<file path="config.mk">
export PLATFORM = ihp-sg13g2
export DESIGN_NAME = usb_tx
export DESIGN_NICKNAME = d
export VERILOG_FILES = /design/src/rtl/usb_tx.sv
export SDC_FILE = /design/constraint.sdc
export NUM_CORES = 1
export LEC_CHECK = 0
export ABC_AREA = 1
export BUFFER_PORTS_ARGS = -buffer_cell sg13g2_buf_2
export CAP_MARGIN = 5
export CORE_MARGIN = 20
export CORE_UTILIZATION = 58
export DETAILED_ROUTE_END_ITERATION = 8
export HOLD_SLACK_MARGIN = 0.05
export PLACE_DENSITY = 0.87
export SETUP_SLACK_MARGIN = 0.3
export SLEW_MARGIN = 20
export SYNTH_ARGS = -nofsm -noshare
export SYNTH_HDL_FRONTEND = slang
export SYNTH_SLANG_ARGS = --single-unit
</file>
<file path="constraint.sdc">
create_clock -name clk -period 1.2 [get_ports clk]
set_input_delay 0.12 -clock clk [delete_from_list [all_inputs] [get_ports clk]]
set_output_delay 0.12 -clock clk [all_outputs]
set_load 0.1 [all_outputs]
</file>
<file path="src/rtl/usb_tx.sv">
// USB 1.1 low-speed transmitter: SYNC, LSB-first bytes with bit stuffing and
// NRZI encoding, then EOP, driven as J/K/SE0 line states with an output enable.
package usb_types_pkg;
  typedef enum logic [1:0] {
    SE0 = 2'b00,
    J   = 2'b01,
    K   = 2'b10
  } d_port_t;
endpackage

module usb_tx
  import usb_types_pkg::*;
#(
  parameter int CLKS_PER_BIT = 4
) (
  input  logic       clk,
  input  logic       reset,
  input  logic       tx_valid,
  input  logic [7:0] tx_data,
  output logic       tx_ready,
  output d_port_t    d,
  output logic       oe,
  output logic       busy
);

  localparam int TW = $clog2(CLKS_PER_BIT);

  typedef enum logic [2:0] {
    IDLE,
    SYNC,
    DATA,
    EOP_SE0,
    EOP_J
  } state_t;

  state_t        state_q, state_d;
  logic [TW-1:0] timer_q, timer_d;
  logic [2:0]    bitCnt_q, bitCnt_d;
  logic [7:0]    shift_q, shift_d;
  logic [2:0]    ones_q, ones_d;
  logic          ready_q, ready_d;
  d_port_t       line_q, line_d;

  logic    bitWrap;
  logic    doEmit;
  logic    emitBit;
  d_port_t toggled;

  assign bitWrap = (timer_q == TW'(CLKS_PER_BIT - 1));
  assign toggled = (line_q == J) ? K : J;

  always_ff @(posedge clk) begin
    if (reset) begin
      state_q  <= IDLE;
      timer_q  <= '0;
      bitCnt_q <= '0;
      shift_q  <= '0;
      ones_q   <= '0;
      ready_q  <= 1'b0;
      line_q   <= J;
    end else begin
      state_q  <= state_d;
      timer_q  <= timer_d;
      bitCnt_q <= bitCnt_d;
      shift_q  <= shift_d;
      ones_q   <= ones_d;
      ready_q  <= ready_d;
      line_q   <= line_d;
    end
  end

  // SYNC is shifted out of the same register as data (0x80, LSB first), so both
  // states share the bit/stuff/byte-boundary logic; shift_q[0] is the bit on the line.
  always_comb begin
    state_d  = state_q;
    timer_d  = '0;
    bitCnt_d = bitCnt_q;
    shift_d  = shift_q;
    ones_d   = ones_q;
    ready_d  = 1'b0;
    line_d   = line_q;
    doEmit   = 1'b0;
    emitBit  = 1'b0;
    if (state_q != IDLE && !bitWrap) begin
      timer_d = timer_q + TW'(1);
    end
    unique case (state_q)
      IDLE: begin
        line_d = J;
        if (tx_valid) begin
          state_d  = SYNC;
          line_d   = K;
          ones_d   = '0;
          shift_d  = 8'h80;
          bitCnt_d = '0;
        end
      end
      SYNC, DATA: begin
        if (bitWrap) begin
          if (ones_q == 3'd6) begin
            line_d = toggled;
            ones_d = '0;
          end else if (bitCnt_q == 3'd7) begin
            bitCnt_d = '0;
            if (tx_valid) begin
              state_d = DATA;
              shift_d = tx_data;
              ready_d = 1'b1;
              doEmit  = 1'b1;
              emitBit = tx_data[0];
            end else begin
              state_d = EOP_SE0;
            end
          end else begin
            shift_d  = shift_q >> 1;
            bitCnt_d = bitCnt_q + 3'd1;
            doEmit   = 1'b1;
            emitBit  = shift_q[1];
          end
        end
      end
      EOP_SE0: begin
        if (bitWrap) begin
          if (bitCnt_q == 3'd1) begin
            state_d = EOP_J;
          end else begin
            bitCnt_d = bitCnt_q + 3'd1;
          end
        end
      end
      EOP_J: begin
        if (bitWrap) begin
          state_d = IDLE;
          line_d  = J;
        end
      end
      default: state_d = IDLE;
    endcase
    // NRZI: a 0 toggles the line and breaks the run of ones, a 1 holds it.
    if (doEmit) begin
      if (emitBit) begin
        ones_d = ones_q + 3'd1;
      end else begin
        ones_d = '0;
        line_d = toggled;
      end
    end
  end

  always_comb begin
    tx_ready = ready_q;
    oe       = (state_q != IDLE);
    busy     = (state_q != IDLE);
    unique case (state_q)
      SYNC, DATA: d = line_q;
      EOP_SE0:    d = SE0;
      default:    d = J;
    endcase
  end

endmodule
</file>
==> impl_metrics.toml, run 1 <==
[outcome]
status = "finished, final reports clean"

[placement]
placed_area_sq_um = 2740
place_ws_ns = 0.0598
gp_congestion = 0.478
dpl.hpwl_mm = 3.68
placed_cells = 228
port_buffers = 15

[hold_path]
hold_path_class = "input port to flop"
hold_start = "reset"

[finish]
final_util_pct = 84.6
seq_area_sq_um = 1040
nets = 285
antenna_cells = 0
multi_input_area_sq_um = 1380
postLayoutCellArea_sq_um = 3310
post_route_cells_drive_above_1_share_pct = 32.0
finalNonFillerCells = 275
syn_to_final_growth_pct = 34.9
nFillCells = 138

[sta]
finalCritPeriodShare_pct = 92.9
max_freq_ghz = 0.897
worstMarginPinSlew_ns = 0.223
setup_viol = 0
rsz0062_at_grt = "true"
final_hold_viol_count = 0
slew_viol_final = 0
timing.slew.headroom_pct = 91.1
fin_hold_ws_ns = 0.172
skew_ns = 0.00281
drv_fanout = 0
finalCriticalPeriod_ns = 1.12
fin_ws_ns = 0.0849
finalSetupTns_ns = 0

[yosys]
synth_top_area_cell = "dfrbpq_1"
syn-instance-count = 193
syn_avg_cell_area_sq_um = 12.7
ys_types = 24
ys_warn_count = 1
synth-seq-cells = 21
yosysSeqAreaShare_pct = 41.9
synthTopCellsByArea = "dfrbpq_1, nand2_1, nor2_1"
yosysTopAreaCellShare_pct = 41.9
netlist_area_sq_um = 2460

[floorplan]
tapCellCount = 0
fp.dieH_microns = 105
core_sq_um = 3920
die_x_microns = 105
start_util_pct = 62.7
rows = 16
dieArea_sq_um = 11000
io_pins = 16

[cts]
clkSlewWorstSetupHoldPaths_ns = 0.07
numCtsBuffers = 5
postCtsHoldBufs = 0
cts_tree = "done"
insertion_delay_ns = 0.20
cts_buffer_depth = 2
htree_levels = 2
cts-root-buf = "buf_2"
cts_sinks = 21

[global_routing]
grt_first_pass_wirelength_mm = 8.60
grt_usage_pct = 7.30
grt_pass1_vias = 1441
grt_max_degree = 9
antenna_found_initial = 0
gr-total-overflow = 0

[critical_path]
crit_fanout = 6
crit_path_start = "state_q[1]$_SDFFE_PP0P_"
path_class = "flop to flop"
worstPathRequired_ns = 1.30
end_kind = "flop"
cp-start-kind = "flop"
worstPathArrival_ns = 1.21
r2r-start = "state_q[1]$_SDFFE_PP0P_"

[pwr]
vdd_drop_max_mv = 7.77
power_mw = 2.94
cellLeakagePower_nw = 64.5
powerDensity_nw_per_um2 = 887

[routing]
drt-initial-drc-count = 198
viasPerCell = 5.72
vias = 1573
wirelength_mm = 5.79
antenna_left = 0
drc = 0
dr.pass1.iters = 4
drt-wirelength-per-cell_microns = 21.0

[flow_run]
max-cap-violations = 0
final timing paths:
path / end / cells after the start / slack, ns
hold reg to reg: timer_q[0]$_SDFF_PP0_ / 2 / 0.34
setup reg to reg: state_q[0]$_SDFFE_PP0P_ / 10 / 0.08
setup / recovery: state_q[0]$_SDFFE_PP0P_ / 10 / 0.08
hold / removal: shift_q[1]$_SDFFE_PP0P_ / 4 / 0.17
flip-flops by register name (all words and copies together) (netlist names):
signal / flops
shift_q: 7
tx_ready: 1
state_q: 3
ones_q: 3
bitCnt_q: 3
timer_q: 2
line_q: 2
critical path, stage by stage (launching register included):
cell and delay (ns):
dfrbpq_2 0.21, nor2_2 0.10, buf_1 0.10, nand2_2 0.08, nor2_2 0.10, inv_2 0.05, o21ai_1 0.06, nor2b_2 0.09
and2_2 0.12, nor2_2 0.06, nor2_1 0.03
cell families after synthesis:
| kind of cell | count (synthesis) | share of synthesized area (%) |
|---|---|---|
| xor+xnor | 3 | 1.77 |
| buf+inv | 26 | 6.35 |
| compound gates | 31 | 11.6 |
| flops | 21 | 41.9 |
| simple gates | 111 | 38.1 |
| other cells | 1 | 0.295 |
cell usage in the layout (no fill, tap or decap), drive strengths merged:
cell / count
buf: 62
nand2: 41
nor2: 40
inv: 26
tiehi: 21
dfrbpq: 21
o21ai: 17
nand3: 14
a21oi: 12
nor2b: 7
nor3: 5
xnor2: 2
a22oi: 2
and2: 1
xor2: 1
nor4: 1
nand4: 1
nand2b: 1
power by group:
part / total (mW) / switching (mW) / internal (mW)
sequential: 1.22 / 0.0684 / 1.15
clock: 0.255 / 0.164 / 0.0910
combinational: 1.47 / 0.880 / 0.585
layout make-up:
| cell class | instances | share of cell area [%] |
|---|---|---|
| tie cells | 21 | 4.60 |
| multi-input cells | 145 | 41.5 |
| clock inverters | 3 | 0.493 |
| repair buffers | 57 | 16.1 |
| clock buffers | 5 | 1.37 |
| flip-flops and latches | 21 | 31.5 |
| inverters | 23 | 4.43 |
timing repair:
action                                  4_1_cts  5_1_grt
resized for setup                            37       11
setup buffers                                31        8
endpoints found under the setup margin       23       23
pin swaps                                    23       21
cells in the mapped netlist:
cell / number
tiehi: 1
nand2b_1: 1
nor2b_2: 3
a21oi_1: 12
inv_4: 1
nor2_2: 8
nand3_1: 14
nor3_1: 4
and2_1: 1
dfrbpq_1: 21
a22oi_1: 2
nand2_2: 7
inv_1: 20
nor4_1: 1
nand2_1: 34
buf_1: 3
xor2_1: 1
nor3_2: 1
nor2_1: 32
nor2b_1: 4
inv_2: 2
o21ai_1: 17
xnor2_1: 2
nand4_1: 1
metal layers:
metal | track usage (%) | vias to the layer above | routed length [microns]
Metal1 | - | 772 | -
Metal2 | 20.7 | 699 | 2940
Metal3 | 9.27 | 102 | 2150
Metal4 | 0.991 | 0 | 701
Metal5 | 0 | - | 0
Note: power is estimated with default switching activity, not from simulation.
==> inputs of run 2 (changes only) <==
Settings changed: PLACE_DENSITY 0.87 to 0.9.
==> run 2 against run 1 <==
Against the previous run:
- largest cell class unchanged
- combinational power is 14% higher
- setup slack got worse by 0.073 ns
- die area unchanged
- sequential share of layout area shrank 1.2 points
- register-to-register slack got worse by 0.07 ns
- total power is 7.5% higher
- final area rose by 4.0%
- first-iteration DRC count shrank 18%
- utilization increased by 3.4 points
- wire length up 7.5%
- worst hold slack got worse by 0.020 ns
==> impl_metrics.toml, run 2 (synthesized netlist as in run 1, its figures left out) <==
[placement]
placed_area_sq_um = 2740
placed_cells = 228
port_buffers = 15
dpl.hpwl_mm = 3.35
gp_congestion = 0.490
place_ws_ns = 0.0791

[sta]
fin_hold_ws_ns = 0.152
skew_ns = 0.0130
finalCriticalPeriod_ns = 1.19
timing.slew.headroom_pct = 89.8
final_hold_viol_count = 0
setup_viol = 0
fin_ws_ns = 0.0121
drv_fanout = 0
max_freq_ghz = 0.842
finalCritPeriodShare_pct = 99.0
rsz0062_at_grt = "true"
worstMarginPinSlew_ns = 0.257
slew_viol_final = 0

[floorplan]
io_pins = 16
dieArea_sq_um = 11000
die_x_microns = 105
start_util_pct = 62.7
rows = 16
fp.dieH_microns = 105
tapCellCount = 0
core_sq_um = 3920

[routing]
dr.pass1.iters = 4
antenna_left = 0
viasPerCell = 5.90
vias = 1639
drc = 0
drt-wirelength-per-cell_microns = 22.4
wirelength_mm = 6.22
drt-initial-drc-count = 163

[finish]
post_route_cells_drive_above_1_share_pct = 34.5
nets = 288
antenna_cells = 0
final_cell_mix = "buf_1, nor2_1, buf_2"
syn_to_final_growth_pct = 40.3
regMostFlops = "shift_q"
final_util_pct = 88.0
nFillCells = 126
postLayoutCellArea_sq_um = 3450
finalNonFillerCells = 278
layout_commonest_cell = "buf_1"
largest_reg_flops = 7

[global_routing]
grt_usage_pct = 7.07
grtUsagemetal3_pct = 9.84
busiest_layer = "Metal2"
grt_max_degree = 9
grt_pass1_vias = 1391
grt_first_pass_wirelength_mm = 8.40
antenna_found_initial = 0
gr-usage-metal4_pct = 0.360
use_metal2_pct = 19.5
gr-total-overflow = 0

[critical_path]
worst_path_largest_cell_delay_ns = 0.22
end_kind = "flop"
crit_fanout = 6
cp_slowest_cell = "dfrbpq_2"
cp-start-kind = "flop"
cp_cell_sequence = "nor2_2 -> buf_2 -> nor2_2 -> nand2_2 -> nor2b_2 -> buf_1 -> nand3_1 -> a21oi_1"
path_class = "flop to flop"
worstPathArrival_ns = 1.26
worst_path_most_repeated_cell = "nor2_2"
worstPathRequired_ns = 1.27

[cts]
cts_buffer_depth = 2
numCtsBuffers = 5
htree_levels = 2
cts-root-buf = "buf_2"
clkSlewWorstSetupHoldPaths_ns = 0.08
cts_sinks = 21
insertion_delay_ns = 0.21
cts_tree = "done"

[pwr]
cellLeakagePower_nw = 59.3
powerDensity_nw_per_um2 = 917
vdd_drop_max_mv = 11.0

[flow_run]
max-cap-violations = 0

[outcome]
status = "finished, final reports clean"

[hold_path]
hold_path_class = "input port to flop"
## run 2: worst max-delay path: cells and delay by family (launching register included)
kind                   cells  cell delay (ns)
AO/OA/AOI/OAI              1             0.09
buffers and inverters      2             0.23
flip-flops                 1             0.22
AND/OR/NAND/NOR            5             0.51
## run 2: timing repair
item | CTS | global route
gates resized for setup | 35 | 27
pin swaps | 19 | 23
hold buffers | 0 | 0
setup buffers | 27 | 15
setup endpoints to repair | 23 | 24
## run 2: power breakdown
group          internal (mW)  switching (mW)
clock network         0.0913           0.170
logic                  0.719           0.953
registers               1.15          0.0760
total                   1.96            1.20
## run 2: final cells by class
type                       instances  area [sq um]  area share [%]
multi-input combinational        145          1390            40.3
sequential                        21          1050            30.3
timing repair buffer              60           650            18.8
tie                               21           152            4.42
inverter                          23           151            4.37
clock buffer                       5          45.4            1.32
clock inverter                     3          16.3           0.474
## run 2: metal layers
| metal | vias to the layer above | routed length, microns |
|---|---|---|
| Metal1 | 779 | - |
| Metal2 | 734 | 3000 |
| Metal3 | 122 | 2470 |
| Metal4 | 4 | 736 |
| Metal5 | - | 21 |
## run 2: worst paths after layout
check | from | end | slack, ns | depth (start not counted)
max | state_q[1]$_SDFFE_PP0P_ | bitCnt_q[1]$_SDFFE_PP0P_ | 0.01 | 8
min | tx_valid | tx_ready$_SDFF_PP0_ | 0.15 | 3
max reg2reg | state_q[1]$_SDFFE_PP0P_ | bitCnt_q[1]$_SDFFE_PP0P_ | 0.01 | 8
min reg2reg | timer_q[0]$_SDFF_PP0_ | timer_q[0]$_SDFF_PP0_ | 0.34 | 2
## run 2: stage by stage
step / TNS [ns] / power [mW]
2_1_floorplan: -0.127 / 2.01
3_3_place_gp: 0 / 2.19
3_5_place_dp: 0 / 2.21
4_1_cts: 0 / 2.84
5_1_grt: -0.0486 / 3.29
6_report: 0 / 3.16
==> inputs of run 3 (changes only) <==
Settings changed: ABC_AREA 1 to default, CORE_ASPECT_RATIO from default to 1.1, CORE_UTILIZATION 58 to 59, PLACE_DENSITY 0.9 to 0.91.
==> run 3 against run 2 <==
Against the previous run:
- the flow now finishes with violations (negative setup slack)
- critical path depth down 2
- synthesized cell count down 2.1%
- die area up 6.5%
- worst hold slack better by 0.052 ns
- sequential share of layout area down 2.0 points
- global-route usage up 1.9 points
- count of clock-buffer cells in the layout unchanged
- clock power up 9.2%
- area after synthesis up 12%
- final cell count up 0.72%
- combinational power up 28%
- largest cell class unchanged
- largest power group unchanged
==> impl_metrics.toml, run 3 <==
[outcome]
status = "complete, but fails checks"
violations = "negative setup slack"

[cts]
clkSlewWorstSetupHoldPaths_ns = 0.08
cts_tree = "done"
postCtsHoldBufs = 0
numCtsBuffers = 5
cts_sinks = 21
insertion_delay_ns = 0.22
htree_levels = 2
cts_buffer_depth = 2
cts-root-buf = "buf_2"

[routing]
dr.pass1.iters = 5
vias = 2017
wl_metal4_mm = 1.85
viasPerCell = 7.20
wl_metal3_mm = 3.29
drc = 0
antenna_left = 0
drt-initial-drc-count = 329
wirelength_mm = 8.98
drt-wirelength-per-cell_microns = 32.1
wl_metal2_mm = 3.75

[floorplan]
start_util_pct = 62.7
io_pins = 16
core_sq_um = 4410
die_x_microns = 105
dieArea_sq_um = 11800
rows = 18
fp.dieH_microns = 112
tapCellCount = 0

[sta]
fin_hold_ws_ns = 0.204
finalSetupTns_ns = -0.0300
timing.slew.headroom_pct = 91.1
rsz0062_at_grt = "true"
final_hold_viol_count = 0
finalCriticalPeriod_ns = 1.22
skew_ns = 0.0106
slew_viol_final = 0
fin_ws_ns = -0.0209
setup_viol = 4
finalCritPeriodShare_pct = 102
max_freq_ghz = 0.819
worstMarginPinSlew_ns = 0.223
drv_fanout = 0

[finish]
final_util_pct = 84.0
multi_input_area_sq_um = 1610
largest_reg_flops = 7
post_route_cells_drive_above_1_share_pct = 29.6
syn_to_final_growth_pct = 34.0
nets = 290
antenna_cells = 0
seq_area_sq_um = 1050
nFillCells = 149
finalNonFillerCells = 280
layout_commonest_cell = "buf_1"
final_cell_mix = "buf_1, buf_2, tiehi"
regMostFlops = "shift_q"

[yosys]
syn_avg_cell_area_sq_um = 14.6
synth_comb_area_leader = "simple AND/OR/NAND/NOR gates"
yosysTopAreaCellShare_pct = 37.2
yosysSeqAreaShare_pct = 37.2
synth_flop_cell = "dfrbpq_1"
synth-compound-area-share_pct = 16.9
synth-seq-cells = 21
synthMuxAreaShare_pct = 6.70
ys_warn_count = 1
synthTopCellsByArea = "dfrbpq_1, mux2_1, nor2b_1"
synth-simple-area-share_pct = 30.4
synthTopCellsByCount = "dfrbpq_1, nor2b_1, a21oi_1, nor2_1, o21ai_1"
syn-instance-count = 189
yosysMostFrequentCell = "dfrbpq_1"
synth_xor_area_share_pct = 1.05
netlist_area_sq_um = 2760
synth_top_area_cell = "dfrbpq_1"
ys_types = 30

[critical_path]
end_kind = "flop"
crit_buf_inv = 1
worstPathRequired_ns = 1.30
worst_path_largest_cell_delay_ns = 0.23
cp_cell_sequence = "nand2b_1 -> or3_2 -> a221oi_1 -> buf_2 -> a22oi_1 -> nor2_1"
cp-start-kind = "flop"
crit_fanout = 5
crit_family = "simple AND/OR/NAND/NOR gates"
worstPathArrival_ns = 1.33
path_class = "flop to flop"
cp_slowest_cell = "dfrbpq_2"

[placement]
gp_congestion = 0.501
dpl.hpwl_mm = 4.16
port_buffers = 15
placed_cells = 233

[pwr]
vdd_drop_max_mv = 19.3
powerDensity_nw_per_um2 = 977
cellLeakagePower_nw = 75.5

[hold_path]
hold_path_class = "input port to flop"

[global_routing]
gr-usage-metal4_pct = 1.67
grt_first_pass_wirelength_mm = 11.2
antenna_found_initial = 0
grt_max_degree = 9
gr-total-overflow = 0
busiest_layer = "Metal2"
grt_usage_pct = 8.98
use_metal2_pct = 24.5
grtUsagemetal3_pct = 11.6
grt_pass1_vias = 1690

[flow_run]
max-cap-violations = 0
-- run 3: cell types whose count changed after synthesis, sizes merged, moves of 7 or more --
cell | previous run | this run
nand2 | 41 | 13
nor2 | 40 | 14
nand3 | 14 | 4
buf | 3 | 12
inv | 23 | 8
nor2b | 7 | 16
a221oi | 0 | 7
nand2b | 1 | 9
and2 | 1 | 11
mux2 | 0 | 10
-- run 3: what timing repair did --
item / 4_1_cts / 5_1_grt
setup endpoints to repair: 24 / 25
setup buffers: 32 / 7
pin swaps: 14 / 13
gates resized for setup: 21 / 21
-- run 3: area by class of cell --
| cell class | count | area share (%) |
|---|---|---|
| multi-input cells | 147 | 43.6 |
| flip-flops and latches | 21 | 28.3 |
| inverters | 8 | 1.62 |
| clock inverters | 3 | 0.441 |
| repair buffers | 75 | 20.8 |
| clock buffers | 5 | 1.22 |
| tie cells | 21 | 4.12 |
-- run 3: tightest hold or removal path: cells and delay by family --
family	cells	cell delay, ns
buf+inv	2	0.20
simple gates	1	0.08
-- run 3: cells by family after synthesis --
logic type | after synthesis
multiplexers | 10
AO/OA/AOI/OAI | 44
AND/OR/NAND/NOR | 91
other | 1
buffers and inverters | 20
flip-flops | 21
XOR/XNOR | 2
-- run 3: report_power, final --
group | internal [mW] | switching [mW] | total (mW)
clock | 0.0915 | 0.193 | 0.285
combinational | 0.973 | 1.17 | 2.14
sequential | 1.10 | 0.0887 | 1.19
total | 2.17 | 1.45 | 3.62
-- run 3: metrics by stage --
stage	power, mW	instance area, sq um	worst slack, ns
5_1_grt	3.71	3700	-0.0822
2_1_floorplan	2.23	2950	0.148
3_3_place_gp	2.63	3170	0.0615
4_1_cts	3.18	3580	0.119
3_5_place_dp	2.66	3170	0.0185
6_report	3.62	3700	-0.0209
-- run 3: worst paths after layout --
path	startpoint	to	slack, ns	depth (start not counted)
max	bitCnt_q[1]$_SDFFE_PP0P_	state_q[2]$_SDFFE_PP0P_	-0.02	6
min	tx_valid	tx_ready$_SDFF_PP0_	0.20	3
max reg2reg	bitCnt_q[1]$_SDFFE_PP0P_	state_q[2]$_SDFFE_PP0P_	-0.02	6
min reg2reg	ones_q[2]$_SDFFE_PP0P_	ones_q[2]$_SDFFE_PP0P_	0.35	1
-- run 3: per-layer routing --
metal / up-vias / share of wire [%]
Metal3: 255 / 37
Metal1: 836 / -
Metal5: - / 1.0
Metal2: 902 / 42
Metal4: 24 / 21
